## config.mk

```make
export PLATFORM = asap7
export DESIGN_NAME = fpu_add_issue
export DESIGN_NICKNAME = d
export VERILOG_FILES = /design/src/rtl/fpu_pkg.sv /design/src/rtl/fpu_req_fifo.sv /design/src/rtl/fpu_add_issue.sv
export SDC_FILE = /design/constraint.sdc
export NUM_CORES = 1
export LEC_CHECK = 0
export ABC_AREA = 1
export ABC_CLOCK_PERIOD_IN_PS = 490
export BUFFER_PORTS_ARGS = -buffer_cell BUFx2_ASAP7_75t_R
export CORE_MARGIN = 1
export CORE_UTILIZATION = 55
export CORNER = WC
export DETAILED_ROUTE_END_ITERATION = 16
export PLACE_DENSITY_LB_ADDON = 0.08
export RECOVER_POWER = 100
export SETUP_SLACK_MARGIN = 30.0
export SLEW_MARGIN = 20
export SYNTH_ARGS = -nofsm -noshare
export SYNTH_HDL_FRONTEND = slang
export SYNTH_HIERARCHICAL = 1
export SYNTH_MINIMUM_KEEP_SIZE = 0
export SYNTH_SLANG_ARGS = --single-unit
```

## constraint.sdc

```tcl
# times in ps, capacitances in fF
create_clock -name i_clk -period 490 [get_ports i_clk]
set_input_delay 49 -clock i_clk [delete_from_list [all_inputs] [get_ports i_clk]]
set_output_delay 49 -clock i_clk [all_outputs]
set_load 5 [all_outputs]
```

## src/rtl/fpu_pkg.sv

```systemverilog
// Shared types and constants for the FP16 add/sub issue block and its request queue.
package fpu_pkg;

    typedef enum logic [1:0] {
        ST_IDLE = 2'd0,
        ST_EXEC = 2'd1,
        ST_WB   = 2'd2
    } fpu_state_e;

    localparam logic [15:0] FPU_QNAN       = 16'h7E00;
    localparam logic [2:0]  FPU_TIMEOUT    = 3'd7;
    localparam int          REQ_FIFO_DEPTH = 2;
    localparam int          CNT_W          = $clog2(REQ_FIFO_DEPTH + 1);
    localparam int          REQ_W          = 38;

    typedef struct packed {
        logic        op_sub;
        logic [15:0] a;
        logic [15:0] b;
        logic [4:0]  rd;
    } fpu_req_t;

    // Subtraction is issued to the adder as a + (-b) by flipping the FP16 sign bit.
    function automatic logic [15:0] fpu_negate(input logic [15:0] x);
        return {~x[15], x[14:0]};
    endfunction

endpackage

```

## src/rtl/fpu_req_fifo.sv

```systemverilog
// Two-entry request queue; the caller guarantees no push when full and no pop when empty.
module fpu_req_fifo
    import fpu_pkg::*;
(
    input  logic             clk,
    input  logic             rst_n,
    input  logic             push,
    input  logic [REQ_W-1:0] wdata,
    input  logic             pop,
    output logic [REQ_W-1:0] head,
    output logic [CNT_W-1:0] count
);

    logic [REQ_W-1:0] mem [REQ_FIFO_DEPTH];
    logic             wr_ptr;
    logic             rd_ptr;

    always_ff @(posedge clk) begin
        if (!rst_n) begin
            wr_ptr <= 1'b0;
            rd_ptr <= 1'b0;
            count  <= '0;
        end else begin
            if (push) begin
                wr_ptr <= ~wr_ptr;
            end
            if (pop) begin
                rd_ptr <= ~rd_ptr;
            end
            case ({push, pop})
                2'b10:   count <= count + CNT_W'(1);
                2'b01:   count <= count - CNT_W'(1);
                default: count <= count;
            endcase
        end
    end

    // Payload storage needs no reset: an entry is only read once count says it was written.
    always_ff @(posedge clk) begin
        if (push) begin
            mem[wr_ptr] <= wdata;
        end
    end

    assign head = mem[rd_ptr];

endmodule

```

## src/rtl/fpu_add_issue.sv

```systemverilog
// Issues queued FP16 add/sub requests to an external adder, with a timeout, and writes results back.
module fpu_add_issue
    import fpu_pkg::*;
(
    input  logic        i_clk,
    input  logic        i_rst_n,
    input  logic        i_req,
    input  logic        i_op_sub,
    input  logic [15:0] i_a,
    input  logic [15:0] i_b,
    input  logic [4:0]  i_rd,
    output logic        o_stall,
    output logic        o_busy,
    output logic [15:0] o_fpu_a,
    output logic [15:0] o_fpu_b,
    output logic        o_fpu_vld,
    input  logic [15:0] i_fpu_res,
    input  logic        i_fpu_res_vld,
    input  logic        i_fpu_ovf,
    output logic        o_wb_en,
    output logic [4:0]  o_wb_rd,
    output logic [15:0] o_wb_data,
    output logic        o_wb_ovf,
    output logic        o_err,
    input  logic        i_flag_clr,
    output logic        o_ovf_flag
);

    fpu_state_e       state;
    fpu_state_e       state_nxt;
    logic [2:0]       timer;
    logic [15:0]      data_q;
    logic [4:0]       rd_q;
    logic             ovf_q;
    logic             err_q;
    logic             flag_q;
    logic [CNT_W-1:0] count;
    fpu_req_t         head;
    logic             push;
    logic             pop;
    logic             done;

    // Full stalls even while the head pops, so acceptance never depends on this cycle's pop.
    assign o_stall = (count == CNT_W'(REQ_FIFO_DEPTH));
    assign push    = i_req & ~o_stall;
    assign pop     = (state == ST_WB);
    assign done    = (state == ST_EXEC) & (i_fpu_res_vld | (timer == FPU_TIMEOUT));

    fpu_req_fifo u_fifo (
        .clk   (i_clk),
        .rst_n (i_rst_n),
        .push  (push),
        .wdata ({i_op_sub, i_a, i_b, i_rd}),
        .pop   (pop),
        .head  (head),
        .count (count)
    );

    always_ff @(posedge i_clk) begin
        if (!i_rst_n) begin
            state <= ST_IDLE;
        end else begin
            state <= state_nxt;
        end
    end

    always_comb begin
        state_nxt = state;
        o_fpu_vld = 1'b0;
        o_fpu_a   = '0;
        o_fpu_b   = '0;
        o_wb_en   = 1'b0;
        o_wb_ovf  = 1'b0;
        o_err     = 1'b0;
        case (state)
            ST_IDLE: begin
                if (count != '0) begin
                    state_nxt = ST_EXEC;
                end
            end
            ST_EXEC: begin
                o_fpu_vld = 1'b1;
                o_fpu_a   = head.a;
                o_fpu_b   = head.op_sub ? fpu_negate(head.b) : head.b;
                if (done) begin
                    state_nxt = ST_WB;
                end
            end
            ST_WB: begin
                o_wb_en  = 1'b1;
                o_wb_ovf = ovf_q;
                o_err    = err_q;
                // A push landing alongside the pop also counts as a remaining entry.
                state_nxt = ((count > CNT_W'(1)) || push) ? ST_EXEC : ST_IDLE;
            end
            default: state_nxt = ST_IDLE;
        endcase
    end

    always_ff @(posedge i_clk) begin
        if (!i_rst_n) begin
            timer  <= '0;
            data_q <= '0;
            rd_q   <= '0;
            ovf_q  <= 1'b0;
            err_q  <= 1'b0;
            flag_q <= 1'b0;
        end else begin
            if (state == ST_EXEC) begin
                if (i_fpu_res_vld) begin
                    data_q <= i_fpu_res;
                    ovf_q  <= i_fpu_ovf;
                    err_q  <= 1'b0;
                    rd_q   <= head.rd;
                    timer  <= '0;
                end else if (timer == FPU_TIMEOUT) begin
                    data_q <= FPU_QNAN;
                    ovf_q  <= 1'b0;
                    err_q  <= 1'b1;
                    rd_q   <= head.rd;
                    timer  <= '0;
                end else begin
                    timer <= timer + 3'd1;
                end
            end else begin
                timer <= '0;
            end

            if ((state == ST_WB) && (ovf_q || err_q)) begin
                flag_q <= 1'b1;
            end else if (i_flag_clr) begin
                flag_q <= 1'b0;
            end
        end
    end

    assign o_wb_data  = data_q;
    assign o_wb_rd    = rd_q;
    assign o_ovf_flag = flag_q;
    assign o_busy     = (count != '0) || (state != ST_IDLE);

endmodule
```

## asap7_excerpts/config.mk

```make
# Some lines of asap7/config.mk
# A value set with ?= is a default, which the design's own settings replace.
export DONT_USE_CELLS          = *x1p*_ASAP7* *xp*_ASAP7*
export DONT_USE_CELLS          += SDF* ICG*
export IO_PLACER_H             ?= M4
export IO_PLACER_V             ?= M5
export PLACE_DENSITY ?= 0.60
export MIN_ROUTING_LAYER       ?= M2
export MIN_CLK_ROUTING_LAYER   ?= M4
export MAX_ROUTING_LAYER       ?= M7
```

## asap7_excerpts/tech.lef

```lef
# Some lines of asap7/lef/asap7_tech_1x_201209.lef
LAYER M2
  TYPE ROUTING ;
  DIRECTION HORIZONTAL ;
  WIDTH 0.018 ;
  PITCH 0.045 0.036 ;
END M2
LAYER M3
  TYPE ROUTING ;
  DIRECTION VERTICAL ;
  PITCH 0.036 ;
  WIDTH 0.018 ;
END M3
LAYER M4
  TYPE ROUTING ;
  DIRECTION HORIZONTAL ;
  PITCH 0.048 ;
  WIDTH 0.024 ;
END M4
LAYER M5
  TYPE ROUTING ;
  DIRECTION VERTICAL ;
  PITCH 0.048 ;
  WIDTH 0.024 ;
END M5
LAYER M6
  TYPE ROUTING ;
  DIRECTION HORIZONTAL ;
  PITCH 0.064 ;
  WIDTH 0.032 ;
END M6
LAYER M7
  TYPE ROUTING ;
  DIRECTION VERTICAL ;
  PITCH 0.064 ;
  WIDTH 0.032 ;
  TYPE ROUTING ;
  DIRECTION VERTICAL ;
END M7
# Some lines of asap7/lef/asap7sc7p5t_28_R_1x_220121a.lef
SITE asap7sc7p5t
  CLASS CORE ;
  SIZE 0.054 BY 0.270 ;
END asap7sc7p5t
```

## asap7_excerpts/setRC.tcl

```tcl
# Some lines of asap7/setRC.tcl
# kohm/um and fF/um, for estimates until the routed wires are extracted.
set_layer_rc -layer M2 -resistance 4.62311E-02 -capacitance 1.84542E-01
set_layer_rc -layer M3 -resistance 3.63251E-02 -capacitance 1.53955E-01
set_layer_rc -layer M4 -resistance 2.03083E-02 -capacitance 1.89434E-01
set_layer_rc -layer M5 -resistance 1.93005E-02 -capacitance 1.71593E-01
set_layer_rc -layer M6 -resistance 1.18619E-02 -capacitance 1.76146E-01
set_layer_rc -layer M7 -resistance 1.25311E-02 -capacitance 1.47030E-01
set_wire_rc -signal -resistance 3.23151E-02 -capacitance 1.73323E-01
set_wire_rc -clock -resistance 5.13971E-02 -capacitance 1.44549E-01
```

## asap7_excerpts/cells.lib

```liberty
/* Excerpt of the cell library that the flow read, with its values unchanged. It holds, for a
   selection of cell families, the type with the most instances after synthesis of the first run.
   Some cells of the worst setup path after layout of the first run are included. Some of that
   path's arcs have their delay table, with only the index points near the path's slews and loads.
   Where several tables fit an arc's edges, the slowest sets its delay; tables that set no delay on
   this path are left out. The other tables are samples, cut to their first index points. Units and
   nominal conditions, the same in each file, are given once. Other cells, attributes and tables are
   omitted. */
/* asap7/lib/NLDM/asap7sc7p5t_AO_RVT_SS_nldm_211120.lib.gz */
library (asap7sc7p5t_AO_RVT_SS_nldm_211120) {
  delay_model : table_lookup;
  capacitive_load_unit (1,ff);
  leakage_power_unit : "1pW";
  time_unit : "1ps";
  voltage_unit : "1V";
  nom_temperature : 100;
  nom_voltage : 0.63;
  operating_conditions (PVT_0P63V_100C) {
    process : 1;
    temperature : 100;
    voltage : 0.63;
  }
  cell (AO21x1_ASAP7_75t_R) {
    area : 0.08748;
    leakage_power () {
      value : 1595.57;
    }
    pin (Y) {
      direction : output;
      function : "(A1 * A2) + (B)";
      max_capacitance : 46.08;
    }
    pin (A1) {
      direction : input;
      capacitance : 0.514506;
    }
    pin (A2) {
      direction : input;
      capacitance : 0.528252;
    }
    pin (B) {
      direction : input;
      capacitance : 0.529141;
    }
  }
}
/* asap7/lib/NLDM/asap7sc7p5t_INVBUF_RVT_SS_nldm_220122.lib.gz */
library (asap7sc7p5t_INVBUF_RVT_SS_nldm_211120) {
  lu_table_template (delay_template_7x7_x1) {
    variable_1 : input_net_transition;
    variable_2 : total_output_net_capacitance;
  }
  cell (BUFx4_ASAP7_75t_R) {
    area : 0.10206;
    pin (Y) {
      direction : output;
      function : "A";
      max_capacitance : 184.32;
      timing () {
        related_pin : "A";
        timing_sense : positive_unate;
        timing_type : combinational;
        cell_fall (delay_template_7x7_x1) {
          index_1 ("5, 10, 20");
          index_2 ("23.04, 46.08");
          values ( \
            "69.6961, 98.4042", \
            "71.2988, 99.9874", \
            "74.8202, 103.532" \
          );
        }
      }
    }
    pin (A) {
      direction : input;
      capacitance : 0.511385;
    }
  }
  cell (INVx1_ASAP7_75t_R) {
    area : 0.04374;
    leakage_power () {
      value : 707.158;
    }
    pin (Y) {
      direction : output;
      function : "!A";
      max_capacitance : 46.08;
      timing () {
        related_pin : "A";
        timing_sense : negative_unate;
        timing_type : combinational;
        cell_rise (delay_template_7x7_x1) {
          index_1 ("20, 40");
          index_2 ("1.44, 2.88");
          values ( \
            "20.0288, 29.3156", \
            "26.8262, 36.9058" \
          );
        }
      }
    }
    pin (A) {
      direction : input;
      capacitance : 0.578766;
    }
  }
}
/* asap7/lib/NLDM/asap7sc7p5t_OA_RVT_SS_nldm_211120.lib.gz */
library (asap7sc7p5t_OA_RVT_SS_nldm_211120) {
  lu_table_template (delay_template_7x7_x1) {
    variable_1 : input_net_transition;
    variable_2 : total_output_net_capacitance;
  }
  cell (OA21x2_ASAP7_75t_R) {
    area : 0.10206;
    pin (Y) {
      direction : output;
      function : "(A1 * B) + (A2 * B)";
      max_capacitance : 92.16;
      timing () {
        related_pin : "A1";
        timing_sense : positive_unate;
        timing_type : combinational;
        cell_rise (delay_template_7x7_x1) {
          index_1 ("20, 40");
          index_2 ("1.44, 2.88, 5.76, 11.52");
          values ( \
            "35.1807, 40.9632, 51.1013, 70.0567", \
            "41.7221, 47.4843, 57.5448, 76.5011" \
          );
        }
      }
      timing () {
        related_pin : "B";
        timing_sense : positive_unate;
        timing_type : combinational;
        when : "(A1 * !A2)";
        cell_rise (delay_template_7x7_x1) {
          index_1 ("40, 80");
          index_2 ("1.44, 2.88");
          values ( \
            "40.1875, 45.9779", \
            "48.4416, 54.4008" \
          );
        }
      }
    }
    pin (A1) {
      direction : input;
      capacitance : 0.513005;
    }
    pin (A2) {
      direction : input;
      capacitance : 0.542924;
    }
    pin (B) {
      direction : input;
      capacitance : 0.531608;
    }
  }
}
/* asap7/lib/NLDM/asap7sc7p5t_SEQ_RVT_SS_nldm_220123.lib */
library (asap7sc7p5t_SEQ_RVT_SS_nldm_220123) {
  lu_table_template (delay_template_7x7) {
    variable_1 : input_net_transition;
    variable_2 : total_output_net_capacitance;
  }
  power_lut_template (passive_power_template_7x1) {
    variable_1 : input_transition_time;
  }
  cell (DFFHQNx1_ASAP7_75t_R) {
    area : 0.2916;
    leakage_power () {
      value : 3148.24;
    }
    pin (QN) {
      direction : output;
      function : "IQN";
      max_capacitance : 46.08;
      timing () {
        related_pin : "CLK";
        timing_sense : non_unate;
        timing_type : rising_edge;
        cell_rise (delay_template_7x7) {
          index_1 ("40, 80");
          index_2 ("1.44, 2.88, 5.76");
          values ( \
            "88.81, 101.323, 122.435", \
            "99.1698, 111.686, 132.8" \
          );
        }
      }
    }
    pin (CLK) {
      direction : input;
      capacitance : 0.446638;
      internal_power () {
        when : "(!D * !QN)";
        fall_power (passive_power_template_7x1) {
          index_1 ("5, 10");
          values ( \
            "0.451302, 0.449199" \
          );
        }
      }
    }
    pin (D) {
      direction : input;
      capacitance : 0.524726;
    }
    ff (IQN,IQNN) {
      clocked_on : "CLK";
      next_state : "!D";
    }
  }
}
/* asap7/lib/NLDM/asap7sc7p5t_SIMPLE_RVT_SS_nldm_211120.lib.gz */
library (asap7sc7p5t_SIMPLE_RVT_SS_nldm_211120) {
  lu_table_template (delay_template_7x7_x1) {
    variable_1 : input_net_transition;
    variable_2 : total_output_net_capacitance;
  }
  cell (AND3x1_ASAP7_75t_R) {
    area : 0.08748;
    leakage_power () {
      value : 1507.8;
    }
    pin (Y) {
      direction : output;
      function : "(A * B * C)";
      max_capacitance : 46.08;
    }
    pin (A) {
      direction : input;
      capacitance : 0.548668;
    }
    pin (B) {
      direction : input;
      capacitance : 0.511133;
    }
    pin (C) {
      direction : input;
      capacitance : 0.510343;
    }
  }
  cell (NAND2x1_ASAP7_75t_R) {
    area : 0.08748;
    pin (Y) {
      direction : output;
      function : "(!A) + (!B)";
      max_capacitance : 46.08;
      timing () {
        related_pin : "B";
        timing_sense : negative_unate;
        timing_type : combinational;
        cell_rise (delay_template_7x7_x1) {
          index_1 ("80, 160, 320");
          index_2 ("0.72, 1.44, 2.88");
          values ( \
            "30.7731, 39.3122, 52.6255", \
            "41.2719, 53.0757, 71.5333", \
            "56.4957, 71.9807, 96.7436" \
          );
        }
      }
    }
    pin (A) {
      direction : input;
      capacitance : 0.924899;
    }
    pin (B) {
      direction : input;
      capacitance : 0.924444;
    }
  }
  cell (NOR2x1_ASAP7_75t_R) {
    area : 0.08748;
    leakage_power () {
      value : 1352.53;
    }
    pin (Y) {
      direction : output;
      function : "(!A * !B)";
      max_capacitance : 46.08;
    }
    pin (A) {
      direction : input;
      capacitance : 0.940205;
    }
    pin (B) {
      direction : input;
      capacitance : 0.955654;
    }
  }
  cell (OR2x2_ASAP7_75t_R) {
    area : 0.08748;
    pin (Y) {
      direction : output;
      function : "(A) + (B)";
      max_capacitance : 92.16;
      timing () {
        related_pin : "B";
        timing_sense : positive_unate;
        timing_type : combinational;
        cell_fall (delay_template_7x7_x1) {
          index_1 ("20, 40");
          index_2 ("1.44, 2.88, 5.76");
          values ( \
            "38.7949, 44.0292, 52.6406", \
            "45.0362, 50.2291, 58.7949" \
          );
        }
      }
    }
    pin (A) {
      direction : input;
      capacitance : 0.473034;
    }
    pin (B) {
      direction : input;
      capacitance : 0.486821;
    }
  }
}
```

## Cells and area after synthesis of the first run, for the excerpt's cell types

Cells by type:

| cell | count | area (um2) |
|---|---|---|
| DFFHQNx1 | 110 | 32.076 |
| INVx1 | 81 | 3.543 |
| AO21x1 | 78 | 6.823 |
| AND3x1 | 74 | 6.474 |
| NOR2x1 | 57 | 4.986 |
| NAND2x1 | 56 | 4.899 |
| OA21x2 | 43 | 4.389 |
| OR2x2 | 1 | 0.087 |
| types not in the excerpt (17) | 106 | 11.212 |
| all cells | 606 | 74.489 |

## Cell delays on the worst setup path of the routed design of the first run

With extracted wires. A load is pins plus wire; the timer also models wire resistance, so a delay can differ from the table's value at that load.

- Path kind: flip-flop to flip-flop
- Clock arrival at the launching flip-flop: 96.0 ps

Arcs:

| cell | timing arc | edges | input wire delay (ps) | input slew (ps) | load capacitance (fF) | cell delay (ps) | arrival at the output (ps) |
|---|---|---|---|---|---|---|---|
| DFFHQNx1 | CLK -> QN | rise -> rise | 0.0 | 44.3 | 2.23 | 96.7 | 192.7 |
| INVx1 | A -> Y | rise -> fall | 0.1 | 50.4 | 2.85 | 34.8 | 227.6 |
| INVx1 | A -> Y | fall -> rise | 0.2 | 39.7 | 1.59 | 27.7 | 255.4 |
| OA21x2 | A1 -> Y | rise -> rise | 0.1 | 33.0 | 3.29 | 46.5 | 302.0 |
| INVx2 | A -> Y | rise -> fall | 0.4 | 32.8 | 3.71 | 22.9 | 325.3 |
| OR2x2 | B -> Y | fall -> fall | 0.2 | 26.3 | 1.38 | 40.5 | 366.0 |
| BUFx4 | A -> Y | fall -> fall | 0.1 | 18.8 | 39.45 | 85.7 | 451.7 |
| NAND2x1 | B -> Y | fall -> rise | 22.1 | 139.0 | 0.82 | 39.9 | 513.7 |
| OA21x2 | B -> Y | rise -> rise | 0.1 | 45.7 | 0.73 | 38.5 | 552.3 |

- Data arrival time: 552.4 ps
- Required time: 566.2 ps
- Path slack: 13.8 ps

==> results of run 1 <==
area by class of cell:
class                      instances  area, um2  share of cell area, %
tap                               84      2.449                  2.647
clock inverter                     2     0.1458                 0.1575
inverter                          84      3.732                  4.033
sequential                       110      32.13                  34.72
clock buffer                      14      1.589                  1.717
timing repair buffer             202      16.74                  18.08
multi-input combinational        369      35.76                  38.64
final timing paths:
| check | startpoint | to | slack, ps |
|---|---|---|---|
| min | i_fpu_res[13] | o_wb_data[13]$_SDFFE_PN0P_ | 7 |
| max | u_fifo/count[1]$_SDFFE_PN0P_ | u_fifo/mem[1][16]$_DFFE_PP_ | 14 |
| min reg2reg | o_wb_data[11]$_SDFFE_PN0P_ | o_wb_data[11]$_SDFFE_PN0P_ | 77 |
| max reg2reg | u_fifo/count[1]$_SDFFE_PN0P_ | u_fifo/mem[1][16]$_DFFE_PP_ | 14 |
worst max-delay path: stages (launching register included):
cell      delay, ps
DFFHQNx1         97
INVx1            35
INVx1            28
OA21x2           46
INVx2            23
OR2x2            41
BUFx4            86
NAND2x1          40
OA21x2           38
timing repair:
item	4_1_cts	5_1_grt
gates resized for setup	55	28
pin swaps	1	1
cloned	5	0
hold buffers	57	2
hold endpoints to repair	94	2
setup endpoints to repair	34	34
setup buffers	4	1
sequential cells by signal, summed over array words and instances, names as in the netlist, 2 cells and up, named ones only:
name          count
o_wb_data        16
o_wb_rd           5
state             2
timer             3
u_fifo/count      2
u_fifo/mem       76
per-layer routing:
metal	track usage [%]	up-vias	routed length, um
M7	0	-	0
M6	0	0	0
M5	3.839	0	70
M4	3.171	73	142
M3	19.99	326	716
M2	23.70	2911	592
M1	-	2285	-
cell usage in the layout, fill, tap and decap left out, types with 2 or more instances in the layout:
master    count
BUFx2       160
DFFHQNx1    107
INVx1        81
AO21x1       78
AND3x1       74
NAND2x1      56
OA21x2       43
BUFx3        33
NOR2x1       32
NOR2x2       26
AOI21x1      21
OAI21x1      16
OR3x1        12
BUFx4        11
AND2x2        5
BUFx10        4
INVx3         3
BUFx12f       3
INVx2         2
BUFx6f        2
DFFHQNx2      2
BUFx16f       2
through the flow:
stage | util (%) | power [W] | hold slack (ps) | cell area [um2]
after floorplan | - | 0.0005036 | 49.54 | 74.49
after global placement | 62.77 | 0.0005336 | 77.48 | 82.64
after detailed placement | 62.77 | 0.0005362 | 78.33 | 82.64
after CTS | 69.32 | 0.0006575 | 2.928 | 91.27
after global routing | 70.30 | 0.0006834 | 0.6643 | 92.55
final | 70.30 | 0.0006625 | 6.827 | 92.55
cell families after synthesis:
group           synth area share, %
buf+inv                       10.88
compound gates                21.08
simple gates                  24.76
flops                         43.06
xor+xnor                     0.2153
power by group through the flow:
stage | sequential [W] | combinational [W] | clock [W]
3_5_place_dp | 0.000329 | 0.000208 | 0
4_1_cts | 0.000320 | 0.000225 | 0.000113
6_report | 0.000325 | 0.000226 | 0.000112
2_1_floorplan | 0.000325 | 0.000178 | 0
5_1_grt | 0.000327 | 0.000237 | 0.000119
3_3_place_gp | 0.000328 | 0.000205 | 0
==> key figures, run 1 <==
Outcome
  • Status: finished clean

Yosys
  • Top FF cell, synth: DFFHQNx1
  • Synth top area share: 43.06%
  • Synth cell types: 25
  • Flops & latches, synth: 110
  • Syn Area/Cell: around 0.12 um2
  • Most frequent cell after synthesis: DFFHQNx1
  • Syn Inst Count: a little over 600
  • Synth top area cells: DFFHQNx1 43%, AO21x1 9.2%, AND3x1 8.7%
  • Cell taking the most area after synthesis: DFFHQNx1
  • Commonest cells post-synth: 110 x DFFHQNx1, 81 x INVx1, 78 x AO21x1
  • Syn. warnings: 33
  • Fraction of registers with async set/reset: 0%
  • Syn Std Cell Area: about 74 um2
  • Register area share after synthesis: between 40 and 50%
  • Synthesized net count: about 670

Timing
  • Final hold vios: 0
  • TNS Setup: 0 ps
  • Max Slew Vio Count: 0
  • F_max: between 2000 and 2500 MHz
  • Final worst-path setup slack: about 14 ps
  • Least-Margin Pin Slew: around 200 ps
  • Tcrit/Tclk final: approximately 97%
  • Unrepaired setup endpoints after global routing: yes
  • Fin crit period: 476.2 ps
  • Worst Skew: around 7 ps
  • Final setup violation count: 0
  • Slew margin rel.: approximately two fifths

Drt
  • Final WL: approximately 1500 um
  • Drt first pass iters: 3
  • DR iter-0 viols: between 90 and 100
  • DR vias: between 5000 and 6000
  • Via density per instance: around 6.5
  • ANT nets after route: 0
  • DRC violations left: 0
  • Drt wl/cell: about 1.8 um

Place
  • Gpl congestion: 0.5333
  • PortBufs: 119
  • Post-DP HPWL: ~1000 um
  • Cells after DPL: between 700 and 800
  • Placement Setup Slack: ~70 ps

Die
  • Initial Utilization: about 57%
  • Die area: ~190 um2
  • Die W: 13.64 um
  • Std cell rows: between 40 and 50
  • Core ar.: between 100 and 150 um2
  • Ports: 120
  • Chip height: 13.64 um

Worst hold path
  • Hold path depth: 4
  • Min-delay worst type: input pin to flip-flop

Pwr
  • P per Cell Area: 7158 mW/mm2
  • Max IR drop VDD: 2.758 mV
  • Switching power: between 0.0002 and 0.00025 W
  • Seq pwr share: about half
  • Sw frac: 32.11%
  • Clock power share: between 10% and 20%
  • Leak: 1203 nW
  • Combinational Power Share: between 30% and 40%
  • Int Pwr: ~0.00045 W

Setup path
  • CP arrival: ~550 ps
  • Worst Path Required: ~570 ps
  • WS Path Type: flip-flop to flip-flop
  • CP max FO: 45
  • Worst r2r path cells: 8
  • Startpoint Class: flip-flop
  • CP Capture Type: flip-flop

Global route
  • First-pass GRT wire length: about 2500 um
  • Largest net degree at the start of global routing: 46
  • Gr usage total: between 10% and 20%
  • Total congestion overflow: 0
  • Vias in the first global route: approximately 5400

Final layout
  • Post-Layout Cell Count: 865
  • Fill cells: around 700
  • Diode count: 0
  • Final #Nets: between 800 and 900
  • Fraction of layout instances using a drive strength above 1: between 30% and 40%
  • Area Overhead vs Synth: 24.25%

Clock tree
  • Clock Latency Late Sink: between 90 and 100 ps
  • Longest Clk Path Bufs: 2
  • CTS tree: built
  • CTS Buf Count: 9
  • Root Buffer: BUFx4
  • # clock sinks: between 100 and 150
  • Reg clk slew, reported paths: around 44 ps
  • H-tree levels: 3

Flow run
  • Max Cap Viol: 0
No activity file was read; power rests on OpenSTA's default activity.
==> run 2, diff against run 1 <==
--- a/config.mk
+++ b/config.mk
@@ -11,10 +11,10 @@
 export CORE_MARGIN = 1
 export CORE_UTILIZATION = 55
 export CORNER = WC
+export CTS_CLUSTER_SIZE = 28
 export DETAILED_ROUTE_END_ITERATION = 16
 export PLACE_DENSITY_LB_ADDON = 0.08
 export RECOVER_POWER = 100
-export SETUP_SLACK_MARGIN = 30.0
 export SLEW_MARGIN = 20
 export SYNTH_ARGS = -nofsm -noshare
 export SYNTH_HDL_FRONTEND = slang
==> key figures, run 2 (synthesized netlist as in run 1, its figures left out) <==
Drt
  • M4 Wirelength: 135 um (-4.9%)
  • Post-route M2 wirelength: 562 um (-5.1%)
  • Final WL: 1433 um (-5.8%)
  • Drt wl/cell: 1.678 um (-4.6%)
  • DR iter-0 viols: 105 (+6.1%)
  • DRC violations left: 0 (unchanged)
  • Drt first pass iters: 4 (+1)
  • Via density per instance: 6.417 (-0.79%)
  • Wire length on M3: 666 um (-7.0%)
  • DR vias: 5480 (-2.1%)
  • ANT nets after route: 0 (unchanged)

Final layout
  • Fill cells: 734 (+4.1%)
  • Commonest non-fill, non-tap cell in the layout: BUFx2
  • Area Overhead vs Synth: 18.89%
  • Most frequent cells in the layout: 187 x BUFx2, 107 x DFFHQNx1, 80 x INVx1
  • Finished layout cell area: 88.56 um2 (-4.3%)
  • Largest Register: u_fifo/mem
  • Final #Nets: 825 (-1.3%)
  • Max reg flops: 76 (unchanged)
  • Diode count: 0 (unchanged)
  • Fraction of layout instances using a drive strength above 1: 34.42% (-4.0 points)

Global route
  • Vias in the first global route: 5308 (-1.6%)
  • First-pass GRT wire length: 2364 um (-4.5%)
  • Total congestion overflow: 0 (unchanged)
  • Gr usage total: 9.795% (-0.56 points)
  • Largest net degree at the start of global routing: 46 (unchanged)

Timing
  • Final setup violation count: 0 (unchanged)
  • Least-Margin Pin Slew: 193.1 ps (-3.093 ps)
  • Final hold slack: 6.744 ps (-0.08225 ps)
  • Worst Skew: 6.492 ps (-0.5291 ps)
  • Final worst-path setup slack: 2.163 ps (-11.66 ps)
  • Tcrit/Tclk final: 99.56% (+2.4 points)
  • Max Slew Vio Count: 0 (unchanged)
  • F_max: 2050 MHz (-2.4%)
  • Fin crit period: 487.8 ps (+11.66 ps)
  • Unrepaired setup endpoints after global routing: yes
  • Final hold vios: 0 (unchanged)
  • Slew margin rel.: 39.64% (+0.97 points)
  • TNS Setup: 0 ps (unchanged)

Pwr
  • Seq pwr share: 49.5% (+0.5 points)
  • Leak: 1076 nW (-11%)
  • Sw frac: 31.55% (-0.56 points)
  • Total power: 0.0006446 W (-2.7%)
  • Switching power: 0.0002034 W (-4.4%)
  • Int Pwr: 0.0004402 W (-1.9%)
  • P per Cell Area: 7279 mW/mm2 (+1.7%)
  • Clock power share: 17.3% (+0.4 points)
  • Combinational Power Share: 33.1% (-1.0 points)
  • Max IR drop VDD: 2.639 mV (-4.3%)

Clock tree
  • Root Buffer: BUFx4
  • Longest Clk Path Bufs: 2 (unchanged)
  • CTS Buf Count: 9 (unchanged)
  • Reg clk slew, reported paths: 45 ps (about the same)
  • Postcts setup bufs: 0 (-4)
  • CTS tree: built
  • # clock sinks: 110 (unchanged)
  • H-tree levels: 3 (unchanged)
  • Clock Latency Late Sink: 96 ps (about the same)

Place
  • Gpl congestion: 0.5333 (unchanged)
  • Post-DP Area: 82.64 um2 (unchanged)
  • PortBufs: 119 (unchanged)
  • Placement Setup Slack: 69.52 ps (unchanged)
  • Post-DP HPWL: 978.7 um (unchanged)

Die
  • Std cell rows: 42 (unchanged)
  • Die W: 13.64 um (unchanged)
  • Core ar.: 131.7 um2 (unchanged)
  • Chip height: 13.64 um (unchanged)
  • Die area: 186.0 um2 (unchanged)
  • Initial Utilization: 56.58% (unchanged)
  • Ports: 120 (unchanged)

Setup path
  • CP max FO: 38 (-16%)
  • Slowest CP cell: DFFHQNx3
  • Worst Path Required: 441 ps (-125 ps)
  • Worst Path Buf+Inv: 2 (-2)
  • CP Capture Type: primary output
  • Crit-path max cell delay: 117 ps (+20 ps)
  • Startpoint Class: flip-flop
  • Crit path cell chain: BUFx5 -> NOR2x1 -> AO21x1 -> AND3x1 -> BUFx2
  • CP arrival: 439 ps (-114 ps)
  • CP delay by family, top: buffers and inverters
  • WS Path Type: flip-flop to primary output

Outcome
  • Status: finished clean

Flow run
  • Max Cap Viol: 0 (unchanged)

Worst hold path
  • Min-delay worst type: input pin to flip-flop
-- run 2: changes by cell type in the layout (fill, tap and decap cells not counted), sizes merged --
cell / previous run / this run
BUF: 216 / 205
-- run 2: metrics by stage --
| stage | std cells | utilization [%] |
|---|---|---|
| after global placement | 781 | 62.77 |
| after detailed placement | 781 | 62.77 |
| after CTS | 854 | 67.29 |
| after global routing | 854 | 67.26 |
| final | 854 | 67.26 |
| after floorplan | 606 | - |
-- run 2: power groups by stage --
stage / sequential, W / combinational, W / clock, W
global route: 0.000322 / 0.000225 / 0.000119
detailed placement: 0.000329 / 0.000208 / 0
finish: 0.000319 / 0.000214 / 0.000112
floorplan: 0.000325 / 0.000178 / 0
global placement: 0.000328 / 0.000205 / 0
CTS: 0.000320 / 0.000215 / 0.000113
-- run 2: worst paths after layout --
| path | start | to | slack, ps | depth (start not counted) |
|---|---|---|---|---|
| max reg2reg | u_fifo/count[1]$_SDFFE_PN0P_ | u_fifo/mem[1][16]$_DFFE_PP_ | 54 | 8 |
| min | i_fpu_res[11] | o_wb_data[11]$_SDFFE_PN0P_ | 7 | 4 |
| min reg2reg | o_wb_data[11]$_SDFFE_PN0P_ | o_wb_data[11]$_SDFFE_PN0P_ | 77 | 1 |
| max | flip-flop | o_fpu_a[14] | 2 | 5 |
-- run 2: routing by layer --
metal | track usage (%) | vias to the layer above | part of all wire (%)
M1 | - | 2263 | -
M2 | 21.95 | 2834 | 39
M3 | 19.07 | 310 | 46
M4 | 3.149 | 73 | 9.4
M5 | 3.793 | 0 | 4.8
M6 | 0 | 0 | 0
M7 | 0 | - | 0
-- run 2: final cells by class --
cell class / instances / area (um2) / share of cell area (%)
clock buffers: 14 / 1.589 / 1.795
clock inverters: 2 / 0.1458 / 0.1646
inverters: 84 / 3.747 / 4.231
multi-input cells: 369 / 34.31 / 38.74
flip-flops and latches: 110 / 32.13 / 36.29
well taps: 84 / 2.449 / 2.766
repair buffers: 191 / 14.19 / 16.02
-- run 2: repair_timing --
action                                  in CTS  in global routing
endpoints found under the setup margin      15                 26
resized for setup                            4                  3
hold buffers                                57                  0
endpoints found under the hold margin       94                  0
-- run 2: worst min-delay path, cell delays in order --
cell,delay [ps]
BUFx2,23
BUFx2,27
OAI21x1,17
AOI21x1,13
==> run 3, diff against run 2 <==
--- a/config.mk
+++ b/config.mk
@@ -5,7 +5,6 @@
 export SDC_FILE = /design/constraint.sdc
 export NUM_CORES = 1
 export LEC_CHECK = 0
-export ABC_AREA = 1
 export ABC_CLOCK_PERIOD_IN_PS = 490
 export BUFFER_PORTS_ARGS = -buffer_cell BUFx2_ASAP7_75t_R
 export CORE_MARGIN = 1
==> constraint.sdc (replaced) <==
# times in ps, capacitances in fF
create_clock -name i_clk -period 490 [get_ports i_clk]
set_input_delay 147 -clock i_clk [delete_from_list [all_inputs] [get_ports i_clk]]
set_output_delay 147 -clock i_clk [all_outputs]
set_load 5 [all_outputs]
==> key figures, run 3 <==
Final layout
  • Fraction of layout instances using a drive strength above 1: 38.13% (+3.7 points)
  • Register area: 32.12 um2 (about the same)
  • Commonest non-fill, non-tap cell in the layout: BUFx2
  • Max reg flops: 76 (unchanged)
  • Largest Register: u_fifo/mem
  • Diode count: 0 (unchanged)
  • Multi-input gate area: 36.76 um2 (+7.1%)
  • Fill cells: 753 (+2.6%)
  • Final #Nets: 784 (-5.0%)
  • Finished layout cell area: 90.26 um2 (+1.9%)
  • Most frequent cells in the layout: 112 x BUFx2, 108 x DFFHQNx1, 79 x NOR2x1
  • Area Overhead vs Synth: 17.37%

Yosys
  • Synth top area cells: DFFHQNx1 42%, NOR2x1 8.9%, AO21x1 8.5%
  • Syn Inst Count: 606 (unchanged)
  • Commonest cells post-synth: 110 x DFFHQNx1, 78 x NOR2x1, 75 x AO21x1
  • Most frequent cell after synthesis: DFFHQNx1
  • Syn. warnings: 33 (unchanged)
  • Top FF cell, synth: DFFHQNx1
  • Synth top area share: 41.71% (-1.4 points)
  • Fraction of registers with async set/reset: 0% (unchanged)
  • Synthesized net count: 666 (unchanged)
  • Syn Std Cell Area: 76.91 um2 (+3.2%)
  • Cell taking the most area after synthesis: DFFHQNx1
  • Syn Area/Cell: 0.1269 um2 (+3.2%)
  • Register area share after synthesis: 41.71% (-1.4 points)
  • Flops & latches, synth: 110 (unchanged)
  • Synth cell types: 27 (+8.0%)

Setup path
  • Crit path cell chain: BUFx12f -> OA21x2 -> XOR2x2 -> AND3x2 -> BUFx6f
  • WS Path Type: flip-flop to primary output
  • Startpoint Class: flip-flop
  • CP Capture Type: primary output
  • CP arrival: 431 ps (-7 ps)
  • CP delay by family, top: flip-flops
  • Worst r2r src: u_fifo/count[0]$_SDFFE_PN0P_
  • Crit-path max cell delay: 130 ps (+13 ps)
  • Worst Path Buf+Inv: 2 (unchanged)
  • Worst Path Required: 343 ps (-98 ps)
  • CP max FO: 10 (-74%)
  • Slowest CP cell: DFFHQNx3

Clock tree
  • Longest Clk Path Bufs: 2 (unchanged)
  • Reg clk slew, reported paths: 46 ps (about the same)
  • Root Buffer: BUFx4
  • # clock sinks: 110 (unchanged)
  • Clock Latency Late Sink: 96 ps (about the same)
  • Hold-fix buffers, CTS: 0 (-100%)
  • CTS tree: built
  • H-tree levels: 3 (unchanged)
  • CTS Buf Count: 9 (unchanged)

Timing
  • Tcrit/Tclk final: 118.0% (+18 points)
  • Final hold slack: 76.43 ps (+69.69 ps)
  • F_max: 1729 MHz (-16%)
  • Max Slew Vio Count: 0 (unchanged)
  • Worst Skew: 6.767 ps (+0.2743 ps)
  • Fin crit period: 578.4 ps (+90.54 ps)
  • Slew margin rel.: 55.33% (+16 points)
  • Final hold vios: 0 (unchanged)
  • Final setup violation count: 37 (+37)
  • Final worst-path setup slack: -88.38 ps (-90.54 ps)
  • Unrepaired setup endpoints after global routing: yes
  • Least-Margin Pin Slew: 142.9 ps (-50.20 ps)

Global route
  • Gr usage total: 8.967% (-0.83 points)
  • First-pass GRT wire length: 2282 um (-3.5%)
  • Vias in the first global route: 5069 (-4.5%)
  • Largest net degree at the start of global routing: 49 (+6.5%)
  • Total congestion overflow: 0 (unchanged)

Drt
  • DR vias: 5388 (-1.7%)
  • DR iter-0 viols: 88 (-16%)
  • Drt wl/cell: 1.771 um (+5.5%)
  • DRC violations left: 0 (unchanged)
  • Post-route M2 wirelength: 593 um (+5.5%)
  • Drt first pass iters: 2 (-2)
  • Final WL: 1443 um (+0.70%)
  • M4 Wirelength: 120 um (-11%)
  • Via density per instance: 6.611 (+3.0%)
  • ANT nets after route: 0 (unchanged)
  • Wire length on M3: 665 um (-0.15%)

Pwr
  • Switching power: 0.0002272 W (+12%)
  • Sw frac: 31.98% (+0.43 points)
  • Clock power share: 15.7% (-1.6 points)
  • Seq pwr share: 46.6% (-2.9 points)
  • Leak: 1161 nW (+7.9%)
  • P per Cell Area: 7871 mW/mm2 (+8.1%)
  • Combinational Power Share: 37.7% (+4.6 points)
  • Int Pwr: 0.0004821 W (+9.5%)
  • Max IR drop VDD: 3.093 mV (+17%)

Die
  • Std cell rows: 43 (+2.4%)
  • Core ar.: 136.7 um2 (+3.8%)
  • Chip height: 13.83 um (+1.4%)
  • Die area: 191.1 um2 (+2.8%)
  • Initial Utilization: 56.27% (-0.31 points)
  • Ports: 120 (unchanged)
  • Die W: 13.83 um (+1.4%)

Place
  • Gpl congestion: 0.5511 (+3.3%)
  • Post-DP Area: 85.38 um2 (+3.3%)
  • Post-DP HPWL: 995 um (+1.7%)
  • PortBufs: 119 (unchanged)

Worst hold path
  • Min-delay worst type: input pin to flip-flop
  • Hold_sp: i_b[10]

Outcome
  • Failing checks: setup timing
  • Status: finished, violations left

Flow run
  • Max Cap Viol: 0 (unchanged)
## run 3: cell count changes in the layout (fill, tap and decap cells not counted), moves of 16 or more
cell and delta:
OA221x2 +16, NAND2x1 -21, AOI21x1 -20, BUFx3 +32
AND3x1 -23, BUFx2 -75, NOR2x1 +22
## run 3: metrics by stage
| step | total power (W) | util, % | instances | setup TNS [ps] | worst slack [ps] |
|---|---|---|---|---|---|
| 2_1_floorplan | 0.0005549 | - | 606 | 0 | 2.298 |
| 3_3_place_gp | 0.0005874 | 62.47 | 778 | 0 | 12.26 |
| 3_5_place_dp | 0.0005903 | 62.47 | 778 | 0 | 6.976 |
| 4_1_cts | 0.0007046 | 64.97 | 799 | -2850 | -96.10 |
| 5_1_grt | 0.0007337 | 66.04 | 815 | -3404 | -102.0 |
| 6_report | 0.0007105 | 66.04 | 815 | -2740 | -88.38 |
## run 3: final timing paths
check / end / slack [ps] / cells past startpoint
hold reg to reg: u_fifo/count[1]$_SDFFE_PN0P_ / 95 / 2
hold / removal: u_fifo/mem[0][15]$_DFFE_PP_ / 76 / 2
setup / recovery: o_fpu_b[15] / -88 / 5
setup reg to reg: u_fifo/mem[1][19]$_DFFE_PP_ / 12 / 9
## run 3: layout make-up
type	count	area share, %
multi-input cells	368	40.72
flip-flops and latches	110	35.58
repair buffers	159	15.28
inverters	75	3.667
well taps	86	2.778
clock buffers	14	1.761
clock inverters	2	0.1615
repair inverters	1	0.04846
## run 3: power by group through the flow
stage	clock network (W)	registers (W)	logic [W]
2_1_floorplan	0	0.000336	0.000219
3_3_place_gp	0	0.000339	0.000248
3_5_place_dp	0	0.000340	0.000251
4_1_cts	0.000112	0.000331	0.000261
5_1_grt	0.000119	0.000335	0.000281
6_report	0.000112	0.000331	0.000268
## run 3: cell families (layout without fill, tap and decap cells)
logic type | count (synthesis) | in the layout | synth area share (%)
AND/OR/NAND/NOR | 216 | 216 | 25.19
AO/OA/AOI/OAI | 147 | 147 | 21.23
buffers and inverters | 128 | 251 | 10.82
flip-flops | 110 | 110 | 41.71
XOR/XNOR | 5 | 5 | 1.043
## run 3: routing by layer
metal	global-route usage [%]	share of wire, %
M2	20.75	41
M3	16.79	46
M4	2.742	8.3
M5	3.829	4.4
M6	0	0
M7	0	0
## run 3: worst reg2reg max path, delay by kind of cell, from the launching register on
| kind | cells | stage delay (ps) |
|---|---|---|
| AOI/OAI and AO/OA | 1 | 37 |
| DFF | 1 | 88 |
| and+or+nand+nor | 4 | 183 |
| buffers and inverters | 4 | 170 |
## run 3: what timing repair did
action                     4_1_cts  5_1_grt
gates cloned                     0        5
hold endpoints to repair         0        0
pin swaps                        1        2
setup endpoints to repair       37       38
setup buffers                    5       11
gates resized for setup         43       33
